--- src/rtl/mac_pkg.sv ---
// Constants, header layout and state encoding shared by the MAC receive path.
package mac_pkg;

    localparam logic [7:0]  PREAMBLE_BYTE = 8'hbc;
    localparam logic [31:0] CRC_POLY      = 32'h04c11db7;
    localparam logic [31:0] CRC_PRESET    = 32'hffff_ffff;

    localparam int DST_OFF  = 0;
    localparam int SRC_OFF  = 6;
    localparam int TYPE_OFF = 12;
    localparam int HDR_LEN  = 14;
    localparam int CRC_LEN  = 4;

    localparam logic [47:0] BCAST_MAC = 48'hffff_ffff_ffff;

    typedef enum logic [2:0] {
        ST_IDLE,
        ST_PREAMBLE,
        ST_HEADER,
        ST_DATA,
        ST_CHECK,
        ST_DROP
    } rx_state_t;

    function automatic logic [31:0] reflect32(input logic [31:0] v);
        logic [31:0] r;
        for (int i = 0; i < 32; i++) r[i] = v[31-i];
        return r;
    endfunction

    // Bytes go out LSB first, so the register shifts right against the reflected polynomial.
    function automatic logic [31:0] crc32_byte(input logic [31:0] crc, input logic [7:0] data);
        logic [31:0] c;
        c = crc ^ {24'd0, data};
        for (int i = 0; i < 8; i++) begin
            c = c[0] ? ((c >> 1) ^ reflect32(CRC_POLY)) : (c >> 1);
        end
        return c;
    endfunction

endpackage

--- src/rtl/mac_crc_rx.sv ---
// Byte-wide Ethernet CRC-32 for the receive path; output is the complemented register,
// which is the value the transmitter appends to the frame.
module mac_crc_rx
    import mac_pkg::*;
(
    input  logic        clk,
    input  logic        rst,
    input  logic        i_init,
    input  logic        i_en,
    input  logic [7:0]  i_data,
    output logic [31:0] o_crc
);

    logic [31:0] r_crc;

    // NOTE: state is updated with <= so every reader in this edge sees the pre-edge value.
    always_ff @(posedge clk or negedge rst) begin
        if (!rst) begin
            r_crc <= CRC_PRESET;
        end else if (i_init) begin
            r_crc <= CRC_PRESET;
        end else if (i_en) begin
            r_crc <= crc32_byte(r_crc, i_data);
        end
    end

    assign o_crc = ~r_crc;

endmodule

--- src/rtl/mac_rx.sv ---
// Receive MAC framer: strips preamble, parses and filters the header, forwards payload
// through a 4-byte delay line so the trailing CRC never leaves the block, then reports status.
module mac_rx #(
    parameter logic [47:0] LOCAL_MAC     = 48'hdeadbeefcafe,
    parameter logic [7:0]  PREAMBLE_BYTE = mac_pkg::PREAMBLE_BYTE,
    parameter int          PREAMBLE_LEN  = 8,
    parameter int          MAX_PAYLOAD   = 1500,
    parameter bit          PROMISC       = 1'b0
) (
    input  logic        clk,
    input  logic        rst,
    input  logic [7:0]  mac_in,
    input  logic        mac_in_valid,
    output logic [7:0]  rx_data,
    output logic        rx_valid,
    output logic        rx_sof,
    output logic [47:0] rx_dst_mac,
    output logic [47:0] rx_src_mac,
    output logic [15:0] rx_type,
    output logic        rx_done,
    output logic        rx_crc_ok,
    output logic        rx_err_runt,
    output logic        rx_err_long,
    output logic        rx_dropped
);

    import mac_pkg::*;

    localparam logic [3:0]  PRE_LAST  = 4'(PREAMBLE_LEN - 1);
    localparam logic [3:0]  DST_LAST  = 4'(SRC_OFF - 1);
    localparam logic [3:0]  HDR_LAST  = 4'(HDR_LEN - 1);
    localparam logic [15:0] MIN_FRAME = 16'(HDR_LEN + CRC_LEN);
    localparam logic [15:0] PAY_MAX   = 16'(MAX_PAYLOAD);

    rx_state_t   r_state;
    rx_state_t   w_state_nxt;

    logic [7:0]  r_dl [4];
    logic [2:0]  r_dl_cnt;
    logic [3:0]  r_pre_cnt;
    logic [3:0]  r_hdr_cnt;
    logic [15:0] r_byte_cnt;
    logic [15:0] r_pay_cnt;
    logic        r_long;

    logic        w_shift;
    logic        w_emerge;
    logic [7:0]  w_byte;
    logic [47:0] w_dst_full;
    logic        w_addr_ok;
    logic [31:0] w_rx_fcs;
    logic [31:0] w_crc;
    logic        w_crc_init;
    logic        w_runt;
    logic        w_fcs_ok;

    // Every post-preamble byte enters the delay line; once it is full, each new byte pushes
    // out the oldest one, so the last four bytes of a frame (its CRC) are never emitted.
    assign w_shift    = mac_in_valid && (r_state == ST_HEADER || r_state == ST_DATA);
    assign w_emerge   = w_shift && (r_dl_cnt == 3'd4);
    assign w_byte     = r_dl[3];
    assign w_dst_full = {rx_dst_mac[39:0], w_byte};
    assign w_addr_ok  = PROMISC || (w_dst_full == LOCAL_MAC) || (w_dst_full == BCAST_MAC);
    assign w_rx_fcs   = {r_dl[0], r_dl[1], r_dl[2], r_dl[3]};
    assign w_runt     = (r_byte_cnt < MIN_FRAME);
    assign w_fcs_ok   = (r_dl_cnt == 3'd4) && (w_rx_fcs == w_crc);
    assign w_crc_init = (r_state == ST_IDLE) || (r_state == ST_CHECK);

    mac_crc_rx u_crc (
        .clk    (clk),
        .rst    (rst),
        .i_init (w_crc_init),
        .i_en   (w_emerge),
        .i_data (w_byte),
        .o_crc  (w_crc)
    );

    always_ff @(posedge clk or negedge rst) begin
        if (!rst) begin
            r_state <= ST_IDLE;
        end else begin
            r_state <= w_state_nxt;
        end
    end

    // NOTE: w_state_nxt is defaulted before the case so no path leaves it unassigned (no latch).
    always_comb begin
        w_state_nxt = r_state;
        case (r_state)
            ST_IDLE: begin
                if (mac_in_valid) begin
                    w_state_nxt = (mac_in == PREAMBLE_BYTE) ? ST_PREAMBLE : ST_DROP;
                end
            end
            ST_PREAMBLE: begin
                if (!mac_in_valid) begin
                    w_state_nxt = ST_IDLE;
                end else if (mac_in != PREAMBLE_BYTE) begin
                    w_state_nxt = ST_DROP;
                end else if (r_pre_cnt == PRE_LAST) begin
                    w_state_nxt = ST_HEADER;
                end
            end
            ST_HEADER: begin
                if (!mac_in_valid) begin
                    w_state_nxt = ST_CHECK;
                end else if (w_emerge && r_hdr_cnt == DST_LAST && !w_addr_ok) begin
                    w_state_nxt = ST_DROP;
                end else if (w_emerge && r_hdr_cnt == HDR_LAST) begin
                    w_state_nxt = ST_DATA;
                end
            end
            ST_DATA: begin
                if (!mac_in_valid) w_state_nxt = ST_CHECK;
            end
            ST_CHECK: begin
                w_state_nxt = mac_in_valid ? ST_DROP : ST_IDLE;
            end
            ST_DROP: begin
                if (!mac_in_valid) w_state_nxt = ST_IDLE;
            end
            default: w_state_nxt = ST_IDLE;
        endcase
    end

    // NOTE: the delay line is four ordinary flops, so it is cleared by reset like the rest.
    always_ff @(posedge clk or negedge rst) begin
        if (!rst) begin
            for (int i = 0; i < 4; i++) r_dl[i] <= '0;
            r_dl_cnt    <= '0;
            r_pre_cnt   <= '0;
            r_hdr_cnt   <= '0;
            r_byte_cnt  <= '0;
            r_pay_cnt   <= '0;
            r_long      <= 1'b0;
            rx_data     <= '0;
            rx_valid    <= 1'b0;
            rx_sof      <= 1'b0;
            rx_dst_mac  <= '0;
            rx_src_mac  <= '0;
            rx_type     <= '0;
            rx_done     <= 1'b0;
            rx_crc_ok   <= 1'b0;
            rx_err_runt <= 1'b0;
            rx_err_long <= 1'b0;
            rx_dropped  <= 1'b0;
        end else begin
            rx_valid <= 1'b0;
            rx_sof   <= 1'b0;
            rx_done  <= 1'b0;

            if (w_shift) begin
                r_dl[0] <= mac_in;
                r_dl[1] <= r_dl[0];
                r_dl[2] <= r_dl[1];
                r_dl[3] <= r_dl[2];
                if (r_dl_cnt != 3'd4) r_dl_cnt <= r_dl_cnt + 3'd1;
                if (r_byte_cnt != '1) r_byte_cnt <= r_byte_cnt + 16'd1;
            end

            if (w_emerge && r_state == ST_HEADER) begin
                r_hdr_cnt <= r_hdr_cnt + 4'd1;
                if (r_hdr_cnt < 4'(SRC_OFF)) begin
                    rx_dst_mac <= w_dst_full;
                end else if (r_hdr_cnt < 4'(TYPE_OFF)) begin
                    rx_src_mac <= {rx_src_mac[39:0], w_byte};
                end else begin
                    rx_type <= {rx_type[7:0], w_byte};
                end
            end

            // Bytes beyond the payload limit are swallowed and only flagged.
            if (w_emerge && r_state == ST_DATA) begin
                if (r_pay_cnt < PAY_MAX) begin
                    rx_data   <= w_byte;
                    rx_valid  <= 1'b1;
                    rx_sof    <= (r_pay_cnt == '0);
                    r_pay_cnt <= r_pay_cnt + 16'd1;
                end else begin
                    r_long <= 1'b1;
                end
            end

            case (r_state)
                ST_IDLE: begin
                    r_dl_cnt   <= '0;
                    r_hdr_cnt  <= '0;
                    r_byte_cnt <= '0;
                    r_pay_cnt  <= '0;
                    r_long     <= 1'b0;
                    r_pre_cnt  <= mac_in_valid ? 4'd1 : 4'd0;
                end
                ST_PREAMBLE: begin
                    if (mac_in_valid) r_pre_cnt <= r_pre_cnt + 4'd1;
                end
                ST_CHECK: begin
                    rx_done     <= 1'b1;
                    rx_crc_ok   <= !w_runt && w_fcs_ok;
                    rx_err_runt <= w_runt;
                    rx_err_long <= r_long;
                    rx_dropped  <= 1'b0;
                end
                ST_DROP: begin
                    if (!mac_in_valid) begin
                        rx_done     <= 1'b1;
                        rx_crc_ok   <= 1'b0;
                        rx_err_runt <= 1'b0;
                        rx_err_long <= 1'b0;
                        rx_dropped  <= 1'b1;
                    end
                end
                default: ;
            endcase
        end
    end

endmodule

--- config.mk ---
export PLATFORM = ihp-sg13g2
export DESIGN_NAME = mac_rx
export DESIGN_NICKNAME = d
export VERILOG_FILES = /design/src/rtl/mac_pkg.sv /design/src/rtl/mac_crc_rx.sv /design/src/rtl/mac_rx.sv
export SDC_FILE = /design/constraint.sdc
export NUM_CORES = 1
export LEC_CHECK = 0
export ABC_CLOCK_PERIOD_IN_PS = 2600
export BUFFER_PORTS_ARGS = -buffer_cell sg13g2_buf_2
export CORE_ASPECT_RATIO = 0.5
export CORE_MARGIN = 24
export CORE_UTILIZATION = 45
export CTS_BUF_LIST = sg13g2_buf_2 sg13g2_buf_4 sg13g2_buf_8
export DETAILED_ROUTE_END_ITERATION = 6
export HOLD_SLACK_MARGIN = 0.03
export PLACE_DENSITY = 0.66
export RECOVER_POWER = 50
export SETUP_SLACK_MARGIN = 0.2
export SYNTH_ARGS = -nofsm -noshare
export SYNTH_HDL_FRONTEND = slang
export SYNTH_SLANG_ARGS = --single-unit
--- constraint.sdc ---
create_clock -name clk -period 2.6 [get_ports clk]
set_input_delay 0.13 -clock clk [delete_from_list [all_inputs] [get_ports clk]]
set_output_delay 0.13 -clock clk [all_outputs]
set_load 0.02 [all_outputs]
--- ihp-sg13g2_excerpts/config.mk ---
# Excerpt of ihp-sg13g2/config.mk
# The design's config.mk overrides what is set with ?=.
export DONT_USE_CELLS += \
sg13g2_lgcp_1 \
sg13g2_sighold \
sg13g2_slgcp_1 \
sg13g2_dfrbp_2
export IO_PLACER_V ?= Metal2
export IO_PLACER_H ?= Metal3
export MIN_ROUTING_LAYER    ?= Metal2
export MAX_ROUTING_LAYER    ?= Metal5
--- ihp-sg13g2_excerpts/tech.lef ---
# Excerpt of ihp-sg13g2/lef/sg13g2_tech.lef
LAYER Metal2
  TYPE ROUTING ;
  DIRECTION VERTICAL ;
  PITCH 0.48 ;
  WIDTH 0.20 ;
END Metal2
LAYER Metal3
  TYPE ROUTING ;
  DIRECTION HORIZONTAL ;
  PITCH 0.42 ;
  WIDTH 0.20 ;
END Metal3
LAYER Metal4
  TYPE ROUTING ;
  DIRECTION VERTICAL ;
  PITCH 0.48 ;
  WIDTH 0.20 ;
END Metal4
LAYER Metal5
  TYPE ROUTING ;
  DIRECTION HORIZONTAL ;
  PITCH 0.42 ;
  WIDTH 0.20 ;
END Metal5
# Excerpt of ihp-sg13g2/lef/sg13g2_stdcell.lef
SITE CoreSite
  CLASS CORE ;
  SIZE 0.48 BY 3.78 ;
END CoreSite
--- ihp-sg13g2_excerpts/setRC.tcl ---
# Excerpt of ihp-sg13g2/setRC.tcl
# Resistance in kohm and capacitance in pF, per um of wire. Final timing uses extracted values instead.
set_layer_rc -layer Metal2 -resistance 2.53519E-03 -capacitance 1.69121E-04
set_layer_rc -layer Metal3 -resistance 1.54329E-03 -capacitance 1.82832E-04
set_layer_rc -layer Metal4 -resistance 6.31424E-04 -capacitance 1.66454E-04
set_layer_rc -layer Metal5 -resistance 6.84051E-04 -capacitance 8.57431E-05
set_wire_rc -signal -resistance 2.07259E-03 -capacitance 1.73072E-04
set_wire_rc -clock -resistance 2.48603E-03 -capacitance 1.44812E-04
--- ihp-sg13g2_excerpts/cells.lib ---
/* Excerpt of the cell library that the flow read, with its values unchanged. It holds, for a
   selection of cell families, the type with the most total area after synthesis of the first run.
   Some cells of the worst setup path after synthesis of the first run are included. Delay tables
   are given for some arcs of that path. Where several tables fit an arc's edges, the slowest sets
   its delay; tables that set no delay on this path are left out. Everything else is left out. */
/* ihp-sg13g2/lib/sg13g2_stdcell_typ_1p20V_25C.lib */
library (sg13g2_stdcell_typ_1p20V_25C) {
  delay_model : table_lookup;
  capacitive_load_unit (1,pf);
  leakage_power_unit : "1pW";
  time_unit : "1ns";
  voltage_unit : "1V";
  nom_temperature : 25;
  nom_voltage : 1.2;
  operating_conditions (sg13g2_stdcell_typ_1p20V_25C) {
    process : 1;
    temperature : 25;
    voltage : 1.2;
  }
  lu_table_template (TIMING_DELAY_7x7ds1) {
    variable_1 : input_net_transition;
    variable_2 : total_output_net_capacitance;
  }
  cell (sg13g2_dfrbpq_1) {
    area : 48.9888;
    cell_leakage_power : 510.516;
    pin (Q) {
      direction : "output";
      function : "IQ";
    }
    pin (CLK) {
      direction : "input";
      capacitance : 0.00276968;
    }
    pin (D) {
      direction : "input";
      capacitance : 0.00141962;
    }
    pin (RESET_B) {
      direction : "input";
      capacitance : 0.00508666;
    }
    ff (IQ,IQN) {
      clear : "RESET_B'";
      clocked_on : "CLK";
      next_state : "D";
    }
  }
  cell (sg13g2_mux2_1) {
    area : 18.144;
    cell_leakage_power : 246.339;
    pin (X) {
      direction : "output";
      function : "(!S*A0)+(S*A1)";
    }
    pin (A0) {
      direction : "input";
      capacitance : 0.00278055;
    }
    pin (A1) {
      direction : "input";
      capacitance : 0.00288461;
    }
    pin (S) {
      direction : "input";
      capacitance : 0.00505031;
    }
  }
  cell (sg13g2_nand4_1) {
    area : 10.8864;
    pin (Y) {
      direction : "output";
      function : "!(A*B*C*D)";
      timing () {
        related_pin : "C";
        timing_sense : negative_unate;
        timing_type : combinational;
        cell_fall (TIMING_DELAY_7x7ds1) {
          index_1 ("0.0186, 0.0966, 0.174, 0.3294, 0.6408, 1.263, 2.5074");
          index_2 ("0.001, 0.0234, 0.039, 0.0648, 0.108, 0.18, 0.3");
          values ( \
            "0.0791897, 0.257114, 0.379621, 0.581898, 0.920276, 1.48483, 2.42468", \
            "0.10484, 0.287102, 0.410026, 0.612881, 0.951772, 1.51633, 2.45636", \
            "0.122763, 0.31317, 0.436788, 0.639716, 0.978718, 1.5433, 2.48382", \
            "0.149237, 0.359991, 0.487556, 0.692292, 1.03187, 1.59691, 2.53813", \
            "0.184844, 0.43981, 0.57861, 0.793643, 1.13878, 1.70466, 2.64554", \
            "0.231357, 0.56474, 0.728882, 0.968928, 1.3381, 1.91894, 2.86522", \
            "0.305536, 0.750595, 0.96008, 1.24848, 1.67121, 2.30329, 3.28792" \
          );
        }
      }
    }
    pin (A) {
      direction : "input";
      capacitance : 0.00287103;
    }
    pin (B) {
      direction : "input";
      capacitance : 0.00301034;
    }
    pin (C) {
      direction : "input";
      capacitance : 0.00302907;
    }
    pin (D) {
      direction : "input";
      capacitance : 0.00299934;
    }
  }
  cell (sg13g2_or4_2) {
    area : 16.3296;
    pin (X) {
      direction : "output";
      function : "(A+B+C+D)";
      timing () {
        related_pin : "C";
        timing_sense : positive_unate;
        timing_type : combinational;
        cell_rise (TIMING_DELAY_7x7ds1) {
          index_1 ("0.0186, 0.0966, 0.174, 0.3294, 0.6408, 1.263, 2.5074");
          index_2 ("0.001, 0.0468, 0.078, 0.1296, 0.216, 0.36, 0.6");
          values ( \
            "0.0727112, 0.145715, 0.189372, 0.261225, 0.381365, 0.580643, 0.912708", \
            "0.115733, 0.189655, 0.233423, 0.305273, 0.425167, 0.624844, 0.95682", \
            "0.1457, 0.221735, 0.2654, 0.337157, 0.457098, 0.656464, 0.988632", \
            "0.189337, 0.270584, 0.313805, 0.385747, 0.505296, 0.704935, 1.0369", \
            "0.251732, 0.341447, 0.3849, 0.456033, 0.575302, 0.774133, 1.10623", \
            "0.333489, 0.441793, 0.486623, 0.558696, 0.676311, 0.874534, 1.20614", \
            "0.436183, 0.569644, 0.619523, 0.691601, 0.810027, 1.0068, 1.33701" \
          );
        }
      }
    }
    pin (A) {
      direction : "input";
      capacitance : 0.00256792;
    }
    pin (B) {
      direction : "input";
      capacitance : 0.00249513;
    }
    pin (C) {
      direction : "input";
      capacitance : 0.0024635;
    }
    pin (D) {
      direction : "input";
      capacitance : 0.00237806;
    }
  }
  cell (sg13g2_xnor2_1) {
    area : 14.5152;
    cell_leakage_power : 194.767;
    pin (Y) {
      direction : "output";
      function : "!(A^B)";
    }
    pin (A) {
      direction : "input";
      capacitance : 0.00562179;
    }
    pin (B) {
      direction : "input";
      capacitance : 0.00508831;
    }
  }
  cell (sg13g2_xor2_1) {
    area : 14.5152;
    pin (X) {
      direction : "output";
      function : "(A^B)";
      timing () {
        related_pin : "A";
        timing_sense : positive_unate;
        timing_type : combinational;
        when : "!B";
        cell_rise (TIMING_DELAY_7x7ds1) {
          index_1 ("0.0186, 0.0966, 0.174, 0.3294, 0.6408, 1.263, 2.5074");
          index_2 ("0.001, 0.0234, 0.039, 0.0648, 0.108, 0.18, 0.3");
          values ( \
            "0.0718354, 0.20564, 0.296091, 0.445045, 0.694123, 1.10901, 1.8009", \
            "0.108702, 0.241829, 0.332504, 0.481608, 0.731002, 1.14627, 1.83807", \
            "0.133612, 0.266107, 0.356604, 0.505868, 0.755481, 1.17018, 1.86198", \
            "0.170334, 0.302101, 0.392365, 0.541445, 0.790967, 1.2063, 1.8977", \
            "0.222817, 0.356297, 0.446345, 0.594935, 0.844276, 1.25952, 1.95092", \
            "0.293503, 0.432867, 0.521934, 0.669898, 0.91868, 1.33356, 2.0253", \
            "0.387629, 0.541088, 0.629822, 0.776436, 1.02483, 1.43892, 2.13028" \
          );
        }
      }
    }
    pin (A) {
      direction : "input";
      capacitance : 0.00574527;
    }
    pin (B) {
      direction : "input";
      capacitance : 0.00513561;
    }
  }
}
; Word level (Yosys, flattened, before mapping)
; Index checks and enable logic that the tools add are counted.
[totals]
regBits = 238
output_inout_bits = 127
input_bits = 11
word_cells = 154
[classes]
n_lt_le_gt_ge = 4
bitwise_logic = 12
eq_ne = 23
add_sub_neg = 5
n_reduce_logical = 36
n_mux = 51
[op_table]
columns = cell, count
row1 = 2-to-1 mux 32 bit, 10
row2 = inverter 13 -> 14 bit, 8
row3 = "equality test 48 bit, second input constant", 2
row4 = 2-to-1 mux 16 bit, 6
row5 = 2-to-1 mux 3 bit, 14
row6 = "adder 16 x 1 -> 16 bit, second input constant", 2
row7 = equality test 32 bit, 1
row8 = inverter 32 bit, 1
row9 = XOR 32 x 8 -> 32 bit, 1
row10 = one-hot mux 3 bit (6 select lines), 1
row11 = nonzero test 2 bit, 9
row12 = logical NOT 16 bit, 1
row13 = "< comparator 16 x 11 -> 1 bit, second input constant", 1
row14 = "< comparator 16 x 5 -> 1 bit, second input constant", 1
row15 = "inequality test 16 bit, second input constant", 1
row16 = AND reduction 2 bit, 8
row17 = 2-to-1 mux 4 bit, 3
row18 = 2-to-1 mux 1 bit, 11
row19 = "inequality test 2 bit, second input constant", 5
row20 = one-hot mux 1 bit (2 select lines), 5
row21 = "equality test 3 bit, second input constant", 3
row22 = logical AND 1 bit, 9
row23 = "adder 4 x 1 -> 4 bit, second input constant", 2
row24 = "equality test 4 x 3 -> 1 bit, second input constant", 2
row25 = 18 further kinds, 24

; Depth between registers and ports, before layout
; Gate-level depths: netlist of the first run.
[depth]
depth_word = 19
ltp_mapped = 11
ltp_nobuf = 6

; Cells and area by module
; Synthesis of the first run repeated with hierarchy kept, for this count alone.
[hier_totals]
cells_unflattened = 929
area_unflattened_um2 = 20108.8
[modules_own_cells]
columns = module, area_each_um2, cells_per_inst, seq_area_each_um2, n_inst
row1 = mac_rx, 16683.2, 728, 10091.7, 1
row2 = mac_crc_rx, 3425.6, 201, 1567.6, 1

; Least setup slack after synthesis of the first run
; No wires, ideal clock.
[synth_timing]
path_kind = flip-flop to flip-flop
start = reg r_dl, in the netlist w_byte[0]
end = reg u_crc.r_crc[20]
n_path_buf = 1
t_arrival_ns = 1.532
synth_period_minus_slack_ns = 1.663
setup_slack_ns = 0.937
required_time_ns = 2.469
setup_ns = 0.131
stages_incl_launch_ff = 8
cell_sequence = dfrbpq_1 > buf_16 > xnor2_1 > xnor2_1 > xor2_1 > xor2_1 > or4_2 > nand4_1
[synth_via]
elab_chain_len = 16
[synth_rtl]
columns = element, line_no
row1 = "start, declared", mac_rx.sv:38  ; logic [7:0] r_dl [4];
row2 = XOR 32 x 8 -> 32 bit *, mac_pkg.sv:34  ; c = crc ^ {24'd0, data};
row3 = 2-to-1 mux 32 bit *, mac_pkg.sv:36  ; c = c[0] ? ((c >> 1) ^ reflect32(CRC_POLY)) : (c >> 1);
row4 = inverter 13 -> 14 bit (no line), -
row5 = 2-to-1 mux 32 bit * (2 in series), mac_pkg.sv:36
row6 = inverter 13 -> 14 bit (no line), -
row7 = 2-to-1 mux 32 bit *, mac_pkg.sv:36
row8 = inverter 13 -> 14 bit (no line), -
row9 = 2-to-1 mux 32 bit * (2 in series), mac_pkg.sv:36
row10 = inverter 13 -> 14 bit (no line), -
row11 = 2-to-1 mux 32 bit *, mac_pkg.sv:36
row12 = inverter 13 -> 14 bit (no line), -
row13 = 2-to-1 mux 32 bit *, mac_pkg.sv:36
row14 = 2-to-1 mux 32 bit *, mac_crc_rx.sv:22  ; end else if (i_en) begin
row15 = 2-to-1 mux 32 bit *, mac_crc_rx.sv:20  ; end else if (i_init) begin
row16 = "end signal, assigned", mac_crc_rx.sv:23  ; r_crc <= crc32_byte(r_crc, i_data);
row17 = "end, declared", mac_crc_rx.sv:14  ; logic [31:0] r_crc;
; Mark *: on every way between the ends. The rest lies on a longest branch, timed or not. The select of a mux whose other input is x is not followed.
; A chain may end at the register's enable or synchronous reset.

; Final worst setup path of the first run
[layout_timing]
start = reg r_dl, in the netlist w_byte[6]
end = reg u_crc.r_crc[23]
[layout_via]
elab_chain_len = 13
[layout_rtl]
columns = element, line_no
row1 = XOR 32 x 8 -> 32 bit *, mac_pkg.sv:34
row2 = inverter 13 -> 14 bit (no line), -
row3 = 2-to-1 mux 32 bit * (7 in series), mac_pkg.sv:36
row4 = inverter 13 -> 14 bit (no line), -
row5 = 2-to-1 mux 32 bit *, mac_pkg.sv:36
row6 = 2-to-1 mux 32 bit *, mac_crc_rx.sv:22
row7 = 2-to-1 mux 32 bit *, mac_crc_rx.sv:20
; Marks and branches as above.

; Use of the excerpt's cells after synthesis of the first run
[synth_cell_usage]
columns = cell, count, total_area_um2
row1 = dfrbpq_1, 238, 11659.3
row2 = mux2_1, 153, 2776.0
row3 = xnor2_1, 66, 958.0
row4 = xor2_1, 38, 551.6
row5 = nand4_1, 36, 391.9
row6 = or4_2, 2, 32.7
row7 = types not in the excerpt (25), 383, 3485.2
row8 = all cells, 916, 19854.8

; Worst setup path after synthesis of the first run, arc by arc
; No wires, ideal clock.
[synth_path_start]
path_kind = flip-flop to flip-flop
launch_clock_arrival_ns = 0.0000
[synth_path_arcs]
columns = cell, arc, edge_in_out, input_slew_ns, fanout, output_load_pF, cell_delay_ns, t_out_ns
row1 = dfrbpq_1, CLK->Q, rise->rise, 0.0000, 1, 0.0173, 0.1948, 0.1948
row2 = buf_16, A->X, rise->rise, 0.0798, 8, 0.0254, 0.0904, 0.2852
row3 = xnor2_1, B->Y, rise->rise, 0.0232, 6, 0.0312, 0.2273, 0.5125
row4 = xnor2_1, B->Y, rise->rise, 0.2824, 4, 0.0231, 0.2899, 0.8024
row5 = xor2_1, A->X, rise->rise, 0.2520, 2, 0.0093, 0.2012, 1.0036
row6 = xor2_1, A->X, rise->rise, 0.1249, 7, 0.0266, 0.2693, 1.2730
row7 = or4_2, C->X, rise->rise, 0.2534, 1, 0.0031, 0.1717, 1.4447
row8 = nand4_1, C->Y, rise->fall, 0.0316, 1, 0.0014, 0.0869, 1.5315
[synth_capture]
t_arrival_ns = 1.5315
required_time_ns = 2.4687
setup_slack_ns = 0.9372

==> results.json, run 1 <==
{
  "status": "finished clean",
  "worstPathCellList": "xnor2_1 -> xnor2_1 -> xor2_1 -> xor2_1 -> or4_2 -> nand4_1",
  "setup_tns_ps": 0,
  "metal4_usage_pct": 0,
  "cts_resized": 0,
  "p_leak_nw": 1410,
  "yosysSeqAreaShare_pct": 58.7,
  "peakVddDrop_uv": 8230,
  "die_y_microns": 197,
  "finalCritPeriodShare_pct": 75.6,
  "portBuffers": 137,
  "layout_common_cells": "238 x dfrbpq_1, 219 x buf_1, 153 x mux2_1",
  "syn-num-nets": 927,
  "clk_pin_slew_ps": 30,
  "tightest_slew_ps": 685,
  "layout_commonest_cell": "dfrbpq_1",
  "antenna_found_initial": 0,
  "cts_buffer_depth": 3,
  "layout-drive-gt1-share_pct": 5.35,
  "htree_levels": 3,
  "top_usage_layer": "Metal2",
  "fin_area_sq_um": 22000,
  "fillers": 2333,
  "rsz0062_at_grt": "false",
  "drtIter0Drc": 396,
  "drv_slew": 0,
  "antenna_cells": 0,
  "critical_path_class": "reg2reg",
  "gp_congestion": 0.459,
  "drv_fanout": 0,
  "critical_path_buf_inv_count": 0,
  "grt_pass1_vias": 7559,
  "path_max_fanout": 7,
  "synthTopCellsByArea": "dfrbpq_1 59%, mux2_1 14%, xnor2_1 4.8%",
  "start_kind": "flop",
  "hp-class": "in2reg",
  "setup_viol": 0,
  "ant_nets": 0,
  "period_minus_slack_ps": 1970,
  "placed_cell_area_sq_um": 21200,
  "grt_pass1_wl_mm": 55.5,
  "nWellTaps": 0,
  "detail_route.vias_per_cell": 6.48,
  "ys_types": 31,
  "dr.pass1.iters": 4,
  "drt_wl_total_mm": 36.6,
  "grt_use_metal2_pct": 17.5,
  "worstPathRequired_ps": 2750,
  "hpwlAfterDp_mm": 28.2,
  "overflow": 0,
  "drc_errors": 0,
  "die_area_sq_um": 67800,
  "clk_latency_ps": 280,
  "final_net_count": 1132,
  "synth_area_sq_um": 19900,
  "cap_violations": 0,
  "postSynthCellCount": 916,
  "synth_top_area_share_pct": 58.7,
  "root_buffer": "buf_8",
  "fin_hold_ws_ps": 62.3,
  "relSlewSlack_pct": 72.7,
  "power.density_nw_per_um2": 424,
  "place_ws_ps": 656,
  "grt_max_degree": 9,
  "ys_ff_latch": 238,
  "track_usage_pct": 6.92,
  "grtUsagemetal3_pct": 10.8,
  "reg2reg_slack_ps": 630,
  "dieWidth_microns": 345,
  "slowest_delay_ps": 350,
  "std_cell_rows": 38,
  "vias": 7271,
  "core-area_sq_um": 42600,
  "cts_tree": "built",
  "setup_ws_ps": 634,
  "slowest_stage": "xor2_1",
  "syn2layout_area_growth_pct": 10.7,
  "fin_skew_ps": 8.37,
  "regArea_sq_um": 11700,
  "synth_warnings": 1,
  "fmax_ghz": 0.509,
  "total_power_mw": 9.32,
  "final_hold_viol_count": 0,
  "crit_arrival_ps": 2110,
  "end_kind": "flop",
  "start_util_pct": 46.6,
  "wl_per_cell_microns": 32.6,
  "path_delay_family": "XOR/XNOR gates",
  "io_pins": 138,
  "yosys.area.top_type": "dfrbpq_1",
  "avgSynthCellArea_sq_um": 21.7,
  "numCtsBuffers": 39,
  "cts_sinks": 238,
  "multi_input_area_sq_um": 7440
}
-- worst reg2reg max path, stage by stage, from the launching register on --
cell and delay [ps]:
dfrbpq_1 290, xnor2_1 340, xnor2_1 330, xor2_1 240, xor2_1 350, or4_2 200
nand4_1 100
-- path summary, 6_finish.rpt --
path / startpoint / to / depth (start not counted)
worst min-delay path: mac_in[4] / r_dl[28] / 2
max in group asynchronous: rst / u_crc.r_crc[29] / 5
min in group asynchronous: rst / rx_src_mac[22] / 1
worst max-delay path: w_byte[6] / u_crc.r_crc[23] / 6
worst max register to register: w_byte[6] / u_crc.r_crc[23] / 6
worst min register to register: r_pay_cnt[13] / r_pay_cnt[13] / 1
-- cell families (layout without fill, tap and decap cells) --
kind of cell,after synthesis,in the layout,share of synthesized area [%]
AOI/OAI and AO/OA,94,94,4.59
xor gates and xnor gates,104,104,7.60
buffers and inverters,95,301,3.81
DFF,238,238,58.7
muxes,158,158,14.5
and+or+nand+nor,227,227,10.8
-- what timing repair did --
item / 4_1_cts / 5_1_grt
hold buffers: 0 / 5
setup buffers: 0 / 0
hold endpoints to repair: 0 / 5
-- cell usage after synthesis, drive strengths merged --
cell type	number
or2	4
nor2b	3
nand3b	7
nand4	36
nor2	33
nor4	17
and3	2
a21oi	18
buf	71
inv	24
dfrbpq	238
nand3	51
and2	14
xnor2	66
o21ai	58
a22oi	6
nand2b	5
or4	5
mux2	158
xor2	38
a21o	10
nand2	23
nor3	20
or3	7
a221oi	2
-- where the power goes --
| part | internal, mW | switching (mW) |
|---|---|---|
| Sequential | 5.36 | 0.253 |
| Clock | 1.16 | 0.903 |
| Combinational | 0.696 | 0.943 |
-- area by class of cell --
cell class / count / share of cell area, %
flip-flops and latches: 238 / 53.1
clock buffers: 41 / 4.40
repair buffers: 235 / 8.06
inverters: 24 / 0.595
clock inverters: 1 / 0.0330
multi-input cells: 583 / 33.9
-- through the flow --
step	util (%)	cells
2_1_floorplan	-	916
3_3_place_gp	49.6	1075
3_5_place_dp	49.6	1075
4_1_cts	51.9	1117
5_1_grt	51.6	1122
6_report	51.6	1122
-- flip-flops by register name, summed over array words and instances, names as in the netlist, 8 cells and up --
| name | cells |
|---|---|
| r_byte_cnt | 16 |
| r_dl | 24 |
| r_pay_cnt | 16 |
| rx_data | 8 |
| rx_dst_mac | 48 |
| rx_src_mac | 48 |
| rx_type | 16 |
| u_crc.r_crc | 32 |
| w_byte | 8 |
-- per-layer routing --
layer / up-vias / wire length [microns]
Metal1: 3809 / -
Metal2: 3387 / 20900
Metal3: 75 / 15400
Metal4: 0 / 327
Metal5: - / 0
Note: power is estimated with default switching activity, not from simulation.
==> run 2: changes to the inputs <==
- ABC_CLOCK_PERIOD_IN_PS: 2600 -> 2100
- clock period: 2.6 -> 2.1 ns (I/O delays scaled with it)
==> run 2 against run 1 <==
Net effect:
- worst setup slack lost 240 ps
- sequential power grew 23%
- via count grew 0.54%
- largest power group unchanged
==> results.json, run 2 (synthesis gave the netlist of run 1 again) <==
{
  "nWellTaps": 0,
  "detail_route.vias_per_cell": 6.38,
  "finalCritPeriodShare_pct": 81.1,
  "slowest_stage": "nand3_1",
  "reg_top3": "rx_dst_mac: 48 flops, rx_src_mac: 48 flops, u_crc.r_crc: 32 flops",
  "drv_fanout": 0,
  "worstPathCellList": "nand3b_1 -> or3_1 -> nor2_1 -> nand3_1 -> buf_1 -> or3_1 -> a21oi_1",
  "drv_slew": 0,
  "fin_skew_ps": 13.5,
  "cts_setup_buffers": 0,
  "reg2regPathDepth": 7,
  "path_delay_family": "simple AND/OR/NAND/NOR gates",
  "drc_errors": 0,
  "wl_per_cell_microns": 32.0,
  "path_max_fanout": 7,
  "gp_congestion": 0.463,
  "root_buffer": "buf_8",
  "critical_path_class": "reg2reg",
  "power.density_nw_per_um2": 520,
  "clk_pin_slew_ps": 30,
  "slowest_delay_ps": 330,
  "holdPathStages": 3,
  "place_ws_ps": 389,
  "overflow": 0,
  "numCtsBuffers": 39,
  "hp-class": "in2reg",
  "tightest_slew_ps": 478,
  "drt-metal2-wl_mm": 20.3,
  "relSlewSlack_pct": 80.9,
  "std_cell_rows": 38,
  "fillers": 2304,
  "fmax_ghz": 0.587,
  "layout_commonest_cell": "dfrbpq_1",
  "setup_tns_ps": 0,
  "grt_pass1_vias": 7752,
  "die_area_sq_um": 67800,
  "peakVddDrop_uv": 7230,
  "track_usage_pct": 7.02,
  "rsz0062_at_grt": "false",
  "antenna_cells": 0,
  "ant_nets": 0,
  "setup_ws_ps": 396,
  "worstPathRequired_ps": 2250,
  "core-area_sq_um": 42600,
  "die_y_microns": 197,
  "htree_levels": 3,
  "start_kind": "flop",
  "worstReg2RegStart": "r_state[2]",
  "hpwlAfterDp_mm": 28.5,
  "reg2reg_slack_ps": 400,
  "min_to": "r_state[0]",
  "worst-path-stages": 7,
  "dr.pass1.iters": 4,
  "cts_buffer_depth": 3,
  "setup_viol": 0,
  "clk_latency_ps": 280,
  "r2r_end": "r_pay_cnt[3]",
  "dieWidth_microns": 345,
  "critical_path_buf_inv_count": 1,
  "layout-drive-gt1-share_pct": 6.28,
  "cts_sinks": 238,
  "final_net_count": 1156,
  "cap_violations": 0,
  "start_util_pct": 46.6,
  "io_pins": 138,
  "dr_wl_metal3_mm": 15.7,
  "drtIter0Drc": 437,
  "path_common_cell": "or3_1",
  "end_kind": "flop",
  "antenna_found_initial": 0,
  "min_from": "mac_in_valid",
  "cts_tree": "built",
  "layout_common_cells": "238 x dfrbpq_1, 229 x buf_1, 153 x mux2_1",
  "syn2layout_area_growth_pct": 12.2,
  "vias": 7310,
  "grt_pass1_wl_mm": 56.3,
  "dr_wl_metal4_microns": 593,
  "status": "finished clean",
  "p_leak_nw": 1400,
  "crit_arrival_ps": 1850,
  "period_minus_slack_ps": 1700,
  "drt_wl_total_mm": 36.6,
  "grt_max_degree": 9,
  "portBuffers": 137,
  "final_hold_viol_count": 0
}
run 2: cell types whose count changed in the layout (fill, tap and decap cells not counted), sizes merged:
| cell | previous run | this run |
|---|---|---|
| buf | 271 | 292 |
| dlygate4sd3 | 5 | 8 |
run 2: cell type report:
cell class / instances / area, sq um / area share (%)
clock buffers: 41 / 967 / 4.34
repair buffers: 259 / 2060 / 9.26
clock inverters: 1 / 7.26 / 0.0326
multi-input cells: 583 / 7440 / 33.4
flip-flops and latches: 238 / 11700 / 52.4
inverters: 24 / 131 / 0.587
run 2: worst max-delay path by stage:
stage | slack [ps] | from | to
after floorplan | 440 | w_byte[0] | u_crc.r_crc[20]
after global placement | 440 | r_dl_cnt[1] | rx_dst_mac[43]
after detailed placement | 390 | r_state[2] | rx_dst_mac[40]
after CTS | 360 | r_state[2] | rx_dst_mac[40]
after global routing | 230 | r_dl_cnt[1] | r_pay_cnt[9]
final | 400 | r_state[2] | r_pay_cnt[3]
run 2: worst register-to-register path: cells and delay by family, from the launching register on:
family	cells	stage delay (ps)
compound gates	1	70
buf+inv	1	190
flops	1	210
simple gates	5	1100
run 2: power breakdown:
part           internal [mW]  switching [mW]
sequential              6.63           0.258
clock                   1.44            1.12
combinational          0.899            1.24
total                   8.97            2.61
run 2: routing by layer:
metal | vias to the layer above | GRT usage [%]
Metal3 | 96 | 11.1
Metal4 | 2 | 0.0188
Metal5 | - | 0
Metal2 | 3351 | 17.7
Metal1 | 3861 | -
run 2: what timing repair did:
item	4_1_cts	5_1_grt
hold buffers	8	0
endpoints found under the hold margin	8	0
gates resized for setup	0	1
endpoints found under the setup margin	0	2
run 2: metrics by stage:
step / cells / hold WS, ps / utilization, % / power, mW / area [sq um]
detailed placement: 1096 / 266 / 50.2 / 9.10 / 21400
floorplan: 916 / 202 / - / 8.49 / 19900
CTS: 1146 / 39.9 / 52.8 / 11.7 / 22500
finish: 1146 / 65.6 / 52.3 / 11.6 / 22300
global route: 1146 / 41.4 / 52.3 / 12.1 / 22300
global placement: 1096 / 264 / 50.2 / 9.08 / 21400
==> run 3: changes to the inputs <==
- ABC_CLOCK_PERIOD_IN_PS: 2100 -> 1600
- clock period: 2.1 -> 1.6 ns (I/O delays scaled with it)
==> run 3 against run 2 <==
Net effect:
- non-clock buffer count increased by 69
- routed wire length rose by 7.1%
- combinational power grew 56%
- via count is 5.6% higher
- sequential power up 31%
- maximum frequency is 20% higher
- final area increased by 4.1%
- clock skew shrank 1.9 ps
- hold slack improved by 35 ps
- sequential cell count stayed put
- critical path type unchanged
- largest cell class unchanged
- largest power group unchanged
==> results.json, run 3 (synthesis gave the netlist of run 1 again) <==
{
  "holdPathStages": 4,
  "detail_route.vias_per_cell": 6.35,
  "critical_path_class": "reg2reg",
  "power.density_nw_per_um2": 682,
  "grt_max_degree": 9,
  "drc_errors": 0,
  "die_area_sq_um": 67800,
  "crit_arrival_ps": 1560,
  "layout_commonest_cell": "dfrbpq_1",
  "dr.pass1.iters": 4,
  "cts_buffer_depth": 3,
  "grt_pass1_vias": 8083,
  "drt_wl_total_mm": 39.2,
  "peakVddDrop_uv": 12400,
  "reg2reg_slack_ps": 180,
  "syn2layout_area_growth_pct": 16.7,
  "drtIter0Drc": 318,
  "p_leak_nw": 1360,
  "worstPathCellList": "xnor2_1 -> buf_1 -> buf_2 -> buf_8 -> nand4_1 -> nor4_2 -> nand4_1 -> o21ai_1",
  "worstPathRequired_ps": 1740,
  "final_cell_count_no_fill": 1215,
  "path_max_fanout": 4,
  "std_cell_rows": 38,
  "setup_tns_ps": 0,
  "total_power_mw": 15.8,
  "final_net_count": 1225,
  "r2r_end": "rx_crc_ok",
  "htree_levels": 3,
  "slowest_delay_ps": 240,
  "portBuffers": 137,
  "min_from": "mac_in_valid",
  "numCtsBuffers": 39,
  "path_delay_family": "simple AND/OR/NAND/NOR gates",
  "placed_cell_area_sq_um": 21600,
  "cts_tree": "built",
  "cap_violations": 0,
  "start_util_pct": 46.6,
  "drv_slew": 0,
  "ant_nets": 0,
  "reg2regPathDepth": 8,
  "core-area_sq_um": 42600,
  "worstReg2RegStart": "w_byte[6]",
  "period_minus_slack_ps": 1420,
  "track_usage_pct": 7.36,
  "drv_fanout": 0,
  "tightest_slew_ps": 339,
  "dp_cells": 1120,
  "relSlewSlack_pct": 86.5,
  "reg_top3": "rx_dst_mac: 48 flops, rx_src_mac: 48 flops, u_crc.r_crc: 32 flops",
  "critical_path_buf_inv_count": 3,
  "grt_pass1_wl_mm": 59.4,
  "fin_area_sq_um": 23200,
  "dieWidth_microns": 345,
  "antenna_found_initial": 0,
  "gp_congestion": 0.474,
  "io_pins": 138,
  "clk_pin_slew_ps": 40,
  "overflow": 0,
  "root_buffer": "buf_8",
  "layout-drive-gt1-share_pct": 16.6,
  "vias": 7716,
  "hpwlAfterDp_mm": 29.5,
  "place_ws_ps": 35.5,
  "final_util_pct": 54.4,
  "wl_per_cell_microns": 32.3,
  "die_y_microns": 197,
  "cts_sinks": 238,
  "final_hold_viol_count": 0,
  "start_kind": "flop",
  "end_kind": "flop",
  "fmax_ghz": 0.703,
  "rsz0062_at_grt": "true",
  "slowest_stage": "nand4_1",
  "nWellTaps": 0,
  "setup_viol": 0,
  "antenna_cells": 0,
  "clk_latency_ps": 280,
  "fin_skew_ps": 11.5,
  "setup_ws_ps": 178,
  "status": "finished clean",
  "finalCritPeriodShare_pct": 88.9,
  "hp-class": "in2reg",
  "layout_common_cells": "232 x dfrbpq_1, 197 x buf_1, 153 x mux2_1",
  "fin_hold_ws_ps": 100,
  "path_common_cell": "nand4_1",
  "worst-path-stages": 8,
  "min_to": "rx_dropped"
}
-- run 3: changes by cell type in the layout (fill, tap and decap cells not counted), sizes merged --
| cell | change |
|---|---|
| buf | +69 |
-- run 3: per-layer routing --
metal   routed length (microns)  track usage, %  vias up
Metal5                        2               0        -
Metal4                      488               0        2
Metal3                    16600            11.5      100
Metal2                    22100            18.6     3610
Metal1                        -               -     4004
-- run 3: worst reg2reg max path, delay by kind of cell (launching register included) --
kind	cells	stage delay, ps
AOI/OAI and AO/OA	1	150
buffers and inverters	3	250
xor gates and xnor gates	1	140
DFF	1	200
and+or+nand+nor	3	550
-- run 3: report_power, final --
| group | total [mW] | internal (mW) | switching (mW) |
|---|---|---|---|
| Sequential | 9.06 | 8.72 | 0.347 |
| Clock | 3.41 | 1.89 | 1.52 |
| Combinational | 3.33 | 1.54 | 1.80 |
-- run 3: worst max-delay path by stage --
stage,end,slack (ps),start
final,rx_crc_ok,180,w_byte[6]
after global routing,u_crc.r_crc[20],90,w_byte[6]
after CTS,u_crc.r_crc[18],180,w_byte[4]
after detailed placement,u_crc.r_crc[18],40,w_byte[5]
after global placement,u_crc.r_crc[18],70,w_byte[5]
after floorplan,u_crc.r_crc[20],-30,w_byte[0]
-- run 3: what timing repair did --
action / 4_1_cts / 5_1_grt
setup buffers: 19 / 26
endpoints found under the hold margin: 8 / 0
endpoints found under the setup margin: 144 / 148
pin swaps: 17 / 24
resized for setup: 19 / 49
hold buffers: 8 / 0
-- run 3: cell type report --
class,instances,area [sq um]
Clock inverter,1,7.26
Sequential cell,238,11700
Multi-Input combinational cell,583,7570
Inverter,24,132
Clock buffer,41,967
Fill cell,2246,19400
Timing Repair Buffer,328,2840
